[src/rtl/wb_gpio_bank_if.sv]
// Wishbone classic bus bundle for wb_gpio_bank.
// Signal names keep the Caravel wbs_* naming, seen from the slave side.
// The master modport drives the request; the slave modport returns data and ack.
interface wb_gpio_bank_if;
    logic        wbs_cyc_i;
    logic        wbs_stb_i;
    logic        wbs_we_i;
    logic [3:0]  wbs_sel_i;
    logic [31:0] wbs_adr_i;
    logic [31:0] wbs_dat_i;
    logic [31:0] wbs_dat_o;
    logic        wbs_ack_o;

    modport master (
        output wbs_cyc_i, wbs_stb_i, wbs_we_i, wbs_sel_i, wbs_adr_i, wbs_dat_i,
        input  wbs_dat_o, wbs_ack_o
    );

    modport slave (
        input  wbs_cyc_i, wbs_stb_i, wbs_we_i, wbs_sel_i, wbs_adr_i, wbs_dat_i,
        output wbs_dat_o, wbs_ack_o
    );
endinterface

[src/rtl/wb_gpio_bank.sv]
// wb_gpio_bank: Wishbone-slave GPIO bank.
// OUT/OEB registers drive the pads directly; io_in is synchronised and
// readable as IN. With the GPIO_IRQ_EN macro defined, per-pin edge
// detection sets sticky STATUS bits (W1C) and raises a level irq when
// STATUS & IRQ_EN is non-zero; without it that block is absent and irq is 0.
// Word map on adr[4:2]: 0 OUT, 1 OEB, 2 IN, 3 IRQ_EN, 4 EDGE, 5 STATUS.
module wb_gpio_bank #(
    parameter int N_PINS      = 16,
    parameter int SYNC_STAGES = 2
) (
    input  logic              wb_clk_i,
    input  logic              wb_rst_i,
    wb_gpio_bank_if.slave     bus,
    input  logic [N_PINS-1:0] io_in,
    output logic [N_PINS-1:0] io_out,
    output logic [N_PINS-1:0] io_oeb,
    output logic              irq
);

    localparam logic [2:0] W_OUT    = 3'd0;
    localparam logic [2:0] W_OEB    = 3'd1;
    localparam logic [2:0] W_IN     = 3'd2;
    localparam logic [2:0] W_IRQ_EN = 3'd3;
    localparam logic [2:0] W_EDGE   = 3'd4;
    localparam logic [2:0] W_STATUS = 3'd5;

    logic              ack_reg;
    logic [31:0]       dat_o_reg;
    logic              access;
    logic              wr_en;
    logic [2:0]        word;
    logic [31:0]       byte_mask;
    logic [N_PINS-1:0] wmask;
    logic [N_PINS-1:0] wdata;
    logic [31:0]       rd_data;
    logic [N_PINS-1:0] out_reg;
    logic [N_PINS-1:0] oeb_reg;
    logic [N_PINS-1:0] sync_reg [SYNC_STAGES];
    logic [N_PINS-1:0] in_val;

    // A new transfer is accepted only while ack is low, so back-to-back
    // strobes get at most one ack every two cycles. Accepted writes commit
    // on the same edge that raises ack.
    assign access = bus.wbs_cyc_i & bus.wbs_stb_i & ~ack_reg;
    assign wr_en  = access & bus.wbs_we_i;
    assign word   = bus.wbs_adr_i[4:2];

    for (genvar gi = 0; gi < 4; gi++) begin : g_lane
        assign byte_mask[gi*8 +: 8] = {8{bus.wbs_sel_i[gi]}};
    end

    assign wmask = byte_mask[N_PINS-1:0];
    assign wdata = bus.wbs_dat_i[N_PINS-1:0];

    // Bits outside N_PINS and the undecoded address bits are intentionally dropped.
    logic unused_bits;
    assign unused_bits = &{1'b0, bus.wbs_adr_i, bus.wbs_dat_i, byte_mask};

    function automatic logic [N_PINS-1:0] merge(input logic [N_PINS-1:0] old_val);
        return (old_val & ~wmask) | (wdata & wmask);
    endfunction

    // Input synchroniser chain; the last stage is the IN register value.
    for (genvar gi = 0; gi < SYNC_STAGES; gi++) begin : g_sync
        if (gi == 0) begin : g_first
            // First stage samples the raw pads.
            always_ff @(posedge wb_clk_i or posedge wb_rst_i) begin
                if (wb_rst_i) sync_reg[gi] <= '0;
                else          sync_reg[gi] <= io_in;
            end
        end else begin : g_rest
            // Later stages shift the value along the chain.
            always_ff @(posedge wb_clk_i or posedge wb_rst_i) begin
                if (wb_rst_i) sync_reg[gi] <= '0;
                else          sync_reg[gi] <= sync_reg[gi-1];
            end
        end
    end

    assign in_val = sync_reg[SYNC_STAGES-1];

    // Pad control registers with byte-lane write masking.
    always_ff @(posedge wb_clk_i or posedge wb_rst_i) begin
        if (wb_rst_i) begin
            out_reg <= '0;
            oeb_reg <= '1;
        end else if (wr_en) begin
            if (word == W_OUT) out_reg <= merge(out_reg);
            if (word == W_OEB) oeb_reg <= merge(oeb_reg);
        end
    end

    assign io_out = out_reg;
    assign io_oeb = oeb_reg;

`ifdef GPIO_IRQ_EN
    logic [N_PINS-1:0] prev_reg;
    logic [N_PINS-1:0] irq_en_reg;
    logic [N_PINS-1:0] edge_reg;
    logic [N_PINS-1:0] status_reg;
    logic              irq_reg;
    logic [N_PINS-1:0] edge_event;
    logic [N_PINS-1:0] status_clr;

    // EDGE=1 selects rising edges, EDGE=0 falling edges, per pin.
    assign edge_event = ( edge_reg &  in_val & ~prev_reg)
                      | (~edge_reg & ~in_val &  prev_reg);

    assign status_clr = (wr_en && word == W_STATUS) ? (wdata & wmask) : '0;

    // Edge history, interrupt configuration and sticky status; a new event
    // wins over a simultaneous W1C of the same bit.
    always_ff @(posedge wb_clk_i or posedge wb_rst_i) begin
        if (wb_rst_i) begin
            prev_reg   <= '0;
            irq_en_reg <= '0;
            edge_reg   <= '1;
            status_reg <= '0;
        end else begin
            prev_reg   <= in_val;
            status_reg <= (status_reg & ~status_clr) | edge_event;
            if (wr_en && word == W_IRQ_EN) irq_en_reg <= merge(irq_en_reg);
            if (wr_en && word == W_EDGE)   edge_reg   <= merge(edge_reg);
        end
    end

    // Registered level interrupt.
    always_ff @(posedge wb_clk_i or posedge wb_rst_i) begin
        if (wb_rst_i) irq_reg <= 1'b0;
        else          irq_reg <= |(status_reg & irq_en_reg);
    end

    assign irq = irq_reg;

    // Read-data multiplexer, zero-extended to the bus width.
    always_comb begin
        rd_data = '0;
        case (word)
            W_OUT:    rd_data[N_PINS-1:0] = out_reg;
            W_OEB:    rd_data[N_PINS-1:0] = oeb_reg;
            W_IN:     rd_data[N_PINS-1:0] = in_val;
            W_IRQ_EN: rd_data[N_PINS-1:0] = irq_en_reg;
            W_EDGE:   rd_data[N_PINS-1:0] = edge_reg;
            W_STATUS: rd_data[N_PINS-1:0] = status_reg;
            default:  rd_data = '0;
        endcase
    end
`else
    assign irq = 1'b0;

    // Read-data multiplexer; interrupt offsets read as zero in this build.
    always_comb begin
        rd_data = '0;
        case (word)
            W_OUT:   rd_data[N_PINS-1:0] = out_reg;
            W_OEB:   rd_data[N_PINS-1:0] = oeb_reg;
            W_IN:    rd_data[N_PINS-1:0] = in_val;
            default: rd_data = '0;
        endcase
    end
`endif

    // Bus response: one-cycle ack; read data present only during a read ack.
    always_ff @(posedge wb_clk_i or posedge wb_rst_i) begin
        if (wb_rst_i) begin
            ack_reg   <= 1'b0;
            dat_o_reg <= '0;
        end else begin
            ack_reg   <= access;
            dat_o_reg <= (access && !bus.wbs_we_i) ? rd_data : '0;
        end
    end

    assign bus.wbs_ack_o = ack_reg;
    assign bus.wbs_dat_o = dat_o_reg;

endmodule

[src/flat_wrapper.sv]
// flat-port wrapper written by rule: the top's interface ports become plain ports
module wb_gpio_bank_flat 
#(
    parameter int N_PINS      = 16,
    parameter int SYNC_STAGES = 2
)
  (wb_clk_i, wb_rst_i, io_in, io_out, io_oeb, irq, bus_wbs_cyc_i, bus_wbs_stb_i, bus_wbs_we_i, bus_wbs_sel_i, bus_wbs_adr_i, bus_wbs_dat_i, bus_wbs_dat_o, bus_wbs_ack_o);
  wb_gpio_bank_if bus_i ();
  input  logic wb_clk_i;
  input  logic wb_rst_i;
  input  logic [N_PINS-1:0] io_in;
  output logic [N_PINS-1:0] io_out;
  output logic [N_PINS-1:0] io_oeb;
  output logic irq;
  input wire logic [$bits(bus_i.wbs_cyc_i)-1:0] bus_wbs_cyc_i;
  input wire logic [$bits(bus_i.wbs_stb_i)-1:0] bus_wbs_stb_i;
  input wire logic [$bits(bus_i.wbs_we_i)-1:0] bus_wbs_we_i;
  input wire logic [$bits(bus_i.wbs_sel_i)-1:0] bus_wbs_sel_i;
  input wire logic [$bits(bus_i.wbs_adr_i)-1:0] bus_wbs_adr_i;
  input wire logic [$bits(bus_i.wbs_dat_i)-1:0] bus_wbs_dat_i;
  output wire logic [$bits(bus_i.wbs_dat_o)-1:0] bus_wbs_dat_o;
  output wire logic [$bits(bus_i.wbs_ack_o)-1:0] bus_wbs_ack_o;
  assign bus_i.wbs_cyc_i = bus_wbs_cyc_i;
  assign bus_i.wbs_stb_i = bus_wbs_stb_i;
  assign bus_i.wbs_we_i = bus_wbs_we_i;
  assign bus_i.wbs_sel_i = bus_wbs_sel_i;
  assign bus_i.wbs_adr_i = bus_wbs_adr_i;
  assign bus_i.wbs_dat_i = bus_wbs_dat_i;
  assign bus_wbs_dat_o = bus_i.wbs_dat_o;
  assign bus_wbs_ack_o = bus_i.wbs_ack_o;
  wb_gpio_bank #(.N_PINS(N_PINS), .SYNC_STAGES(SYNC_STAGES)) u_core (.wb_clk_i(wb_clk_i), .wb_rst_i(wb_rst_i), .bus(bus_i), .io_in(io_in), .io_out(io_out), .io_oeb(io_oeb), .irq(irq));
endmodule
[config.mk]
export PLATFORM = asap7
export DESIGN_NAME = wb_gpio_bank_flat
export DESIGN_NICKNAME = d
export VERILOG_FILES = /design/src/rtl/wb_gpio_bank_if.sv /design/src/rtl/wb_gpio_bank.sv /design/src/flat_wrapper.sv
export SDC_FILE = /design/constraint.sdc
export NUM_CORES = 1
export LEC_CHECK = 0
export BUFFER_PORTS_ARGS = -buffer_cell BUFx2_ASAP7_75t_R
export CAP_MARGIN = 20
export CORE_ASPECT_RATIO = 1.5
export CORE_MARGIN = 1
export CORE_UTILIZATION = 47
export CORNER = TC
export DETAILED_ROUTE_END_ITERATION = 12
export HOLD_SLACK_MARGIN = 8.0
export PLACE_DENSITY_LB_ADDON = 0.1
export SYNTH_ARGS = -nofsm -noshare
export SYNTH_HDL_FRONTEND = slang
export SYNTH_SLANG_ARGS = --single-unit
[constraint.sdc]
# times in ps, capacitances in fF
create_clock -name wb_clk_i -period 780 [get_ports wb_clk_i]
set_clock_uncertainty 15 [all_clocks]
set_input_delay 78 -clock wb_clk_i [delete_from_list [all_inputs] [get_ports wb_clk_i]]
set_output_delay 78 -clock wb_clk_i [all_outputs]
set_load 2 [all_outputs]
==> impl_metrics.py <==
metrics = {
    "drt": {
        "drt_iter0_markers": 52,
        "vias_per_cell": 5.40,
        "wire_per_inst_um": 1.52,
        "drc": 0,
        "via_count": 3280,
        "drt_pass1_iterations": 4,
        "drtAntennaViolNets": 0,
        "routed_wirelength_um": 925,
    },
    "synthesis": {
        "synth_cell_types": 16,
        "synth.most_common_cell": "DFFASRHQNx1",
        "syn_area_sq_um": 50.6,
        "synth.avg_cell_area_sq_um": 0.154,
        "ys_seq_elements": 81,
        "synth_cells": 329,
        "synth_top_area_cell": "DFFASRHQNx1",
        "async_flop_share_pct": 100,
        "synthFlopType": "DFFASRHQNx1",
        "synthTopCellsByArea": "DFFASRHQNx1 (61%), OA21x2 (9.7%), NAND2x1 (7.3%)",
        "synth_warnings": 1,
        "ys_seq_area_share_pct": 60.6,
        "synthTopCellsByCount": "DFFASRHQNx1 (81), INVx1 (72), OA21x2 (48), NAND2x1 (42), BUFx2 (28)",
        "synth_top_area_share_pct": 60.6,
    },
    "critical_path": {
        "reg2reg_from": "u_core.bus.wbs_ack_o",
        "crit_path_cell_trace": "BUFx2 -> INVx1 -> AND5x1 -> OR2x2 -> OA21x2",
        "crit_required_ps": 809,
        "setup.worst_path.start_class": "input pin",
        "r2r_cells": 4,
        "end_kind": "register",
        "path_class": "input pin to register",
        "slowest_stage": "INVx1",
        "crit_arrival_ps": 378,
        "timing.rr.end": "u_core.io_oeb[15]",
        "r2r_setup_slack_ps": 495,
        "critPathMaxFanout": 36,
        "cpPeakStageDelay_ps": 93,
    },
    "die": {
        "core_area_sq_um": 105,
        "start_util_pct": 48.4,
        "die_area_sq_um": 154,
        "chipHeight_um": 14.7,
        "ios": 155,
        "die_w_um": 10.5,
        "rows": 46,
    },
    "grt": {
        "grt_use_m4_pct": 3.79,
        "gr-usage-m3_pct": 14.8,
        "grt_max_degree": 57,
        "track_usage_pct": 7.59,
        "grt_first_pass_wirelength_um": 1460,
        "m2_usage_pct": 14.6,
        "grt_overflow": 0,
        "grt_pass1_vias": 3143,
        "top_usage_layer": "M3",
    },
    "place": {
        "dp_hpwl_um": 679,
        "port_buffers": 90,
        "gp_congestion": 0.543,
        "dpl_cell_area_sq_um": 61.2,
    },
    "cts": {
        "clkSinkCount": 81,
        "cts_htree_levels": 3,
        "clk_pin_slew_worst_paths_ps": 22,
        "cts_made_buffers": 9,
        "max-clock-path-buffers": 2,
        "root_buffer": "BUFx4",
        "cts_setup_buffers": 0,
        "tritoncts": "built",
        "clk_latency_ps": 63,
    },
    "status": {
        "status": "complete, no violations",
    },
    "timing": {
        "fmax_mhz": 2860,
        "relSlewSlack_pct": 45.0,
        "period_share_pct": 44.8,
        "hold_viol_final": 0,
        "setup_viol": 0,
        "rsz0062_at_grt": "no",
        "slew_violations": 0,
        "tightest_slew_ps": 176,
        "fin_crit_ps": 349,
        "fin_setup_tns_ps": 0,
    },
    "cells_and_area": {
        "syn2layout_area_growth_pct": 27.0,
        "drive_above_1_share_pct": 38.3,
        "fin_area_sq_um": 64.3,
        "final_nets": 599,
        "antenna_cells": 0,
        "fillCellCount": 630,
    },
    "pwr": {
        "pwr-share-clk_pct": 33.5,
        "intPower_mw": 0.175,
        "sequentialPowerShare_pct": 45.2,
        "p_sw_mw": 0.0709,
        "power_frac_comb_pct": 21.2,
        "swShare_pct": 28.8,
        "ir_drop_uv": 908,
        "power.leakage_nw": 42.7,
        "powerDensity_nw_per_um2": 3830,
    },
    "run": {
        "max_cap_violations": 0,
    },
    "worst_hold_path": {
        "hold_path_class": "input pin to async pin",
    },
}
-- cells by family (layout without fill, tap and decap cells) --
kind of cell,count (synthesis),count (layout),synth area share [%]
buffers and inverters,105,195,12.2
flip-flops,81,81,60.6
AND/OR/NAND/NOR,77,77,13.7
AO/OA/AOI/OAI,64,64,13.4
other,2,98,0.173
-- stage by stage --
step	std cells	setup WS [ps]	utilization (%)	total power, mW	hold WS (ps)
floorplan	425	352	-	0.152	31.6
global placement	575	374	58.5	0.165	31.6
detailed placement	575	373	58.5	0.165	32.0
CTS	607	440	61.5	0.248	13.2
global route	607	423	61.5	0.255	9.83
finish	607	431	61.5	0.246	13.4
-- layout by cell type (no fill, tap or decap), types with 2 or more instances in the layout --
cell and instances:
DFFASRHQNx1 81, TIELOx1 17, BUFx8 5, BUFx4 9
INVx1 71, OR5x1 5, OA21x2 48, OR2x2 9
TIEHIx1 81, OA211x2 16, NAND2x1 42, BUFx2 107
AND3x1 18, INVx3 2
-- layer usage --
layer / wire length [um] / vias to the layer above
M7: 0 / -
M6: 0 / 0
M5: 73 / 0
M4: 100 / 66
M3: 436 / 209
M2: 315 / 1739
M1: - / 1266
-- power groups by stage --
stage	combinational (mW)	clock, mW	sequential [mW]
2_1_floorplan	0.0380	0	0.114
3_3_place_gp	0.0506	0	0.114
3_5_place_dp	0.0511	0	0.114
4_1_cts	0.0526	0.0837	0.111
5_1_grt	0.0554	0.0875	0.112
6_report	0.0523	0.0826	0.111
-- timing repair --
item                      in CTS  in global routing
hold buffers                  16                  0
gates resized for setup        0                  0
hold endpoints to repair      16                  0
-- worst max-delay path, delay by kind of cell --
| family | cells | cell delay [ps] |
|---|---|---|
| compound gates | 1 | 21 |
| simple gates | 2 | 111 |
| buf+inv | 2 | 155 |
-- how the worst max path moves through the flow --
stage,start,cells after the start,slack (ps),endpoint
detailed placement,bus_wbs_adr_i[3],5,373,u_core.io_out[12]
global placement,bus_wbs_adr_i[3],5,374,u_core.io_out[12]
floorplan,wb_rst_i,1,352,u_core.io_oeb[0]
finish,bus_wbs_adr_i[3],5,431,u_core.io_out[15]
global route,bus_wbs_adr_i[3],5,423,u_core.io_out[8]
CTS,bus_wbs_adr_i[3],5,440,u_core.io_out[8]
-- final cells by class --
class                           count  area, sq um  area share, %
Clock inverter                      1       0.0729          0.113
Clock buffer                       15         1.87           2.90
Tap cell                           92         2.68           4.17
Sequential cell                    81         30.7           47.8
Timing Repair Buffer              107         7.81           12.2
Inverter                           72         3.18           4.94
Tie cell                           98         4.29           6.67
Multi-Input combinational cell    141         13.7           21.3
Power figures use the tool's default switching activity.
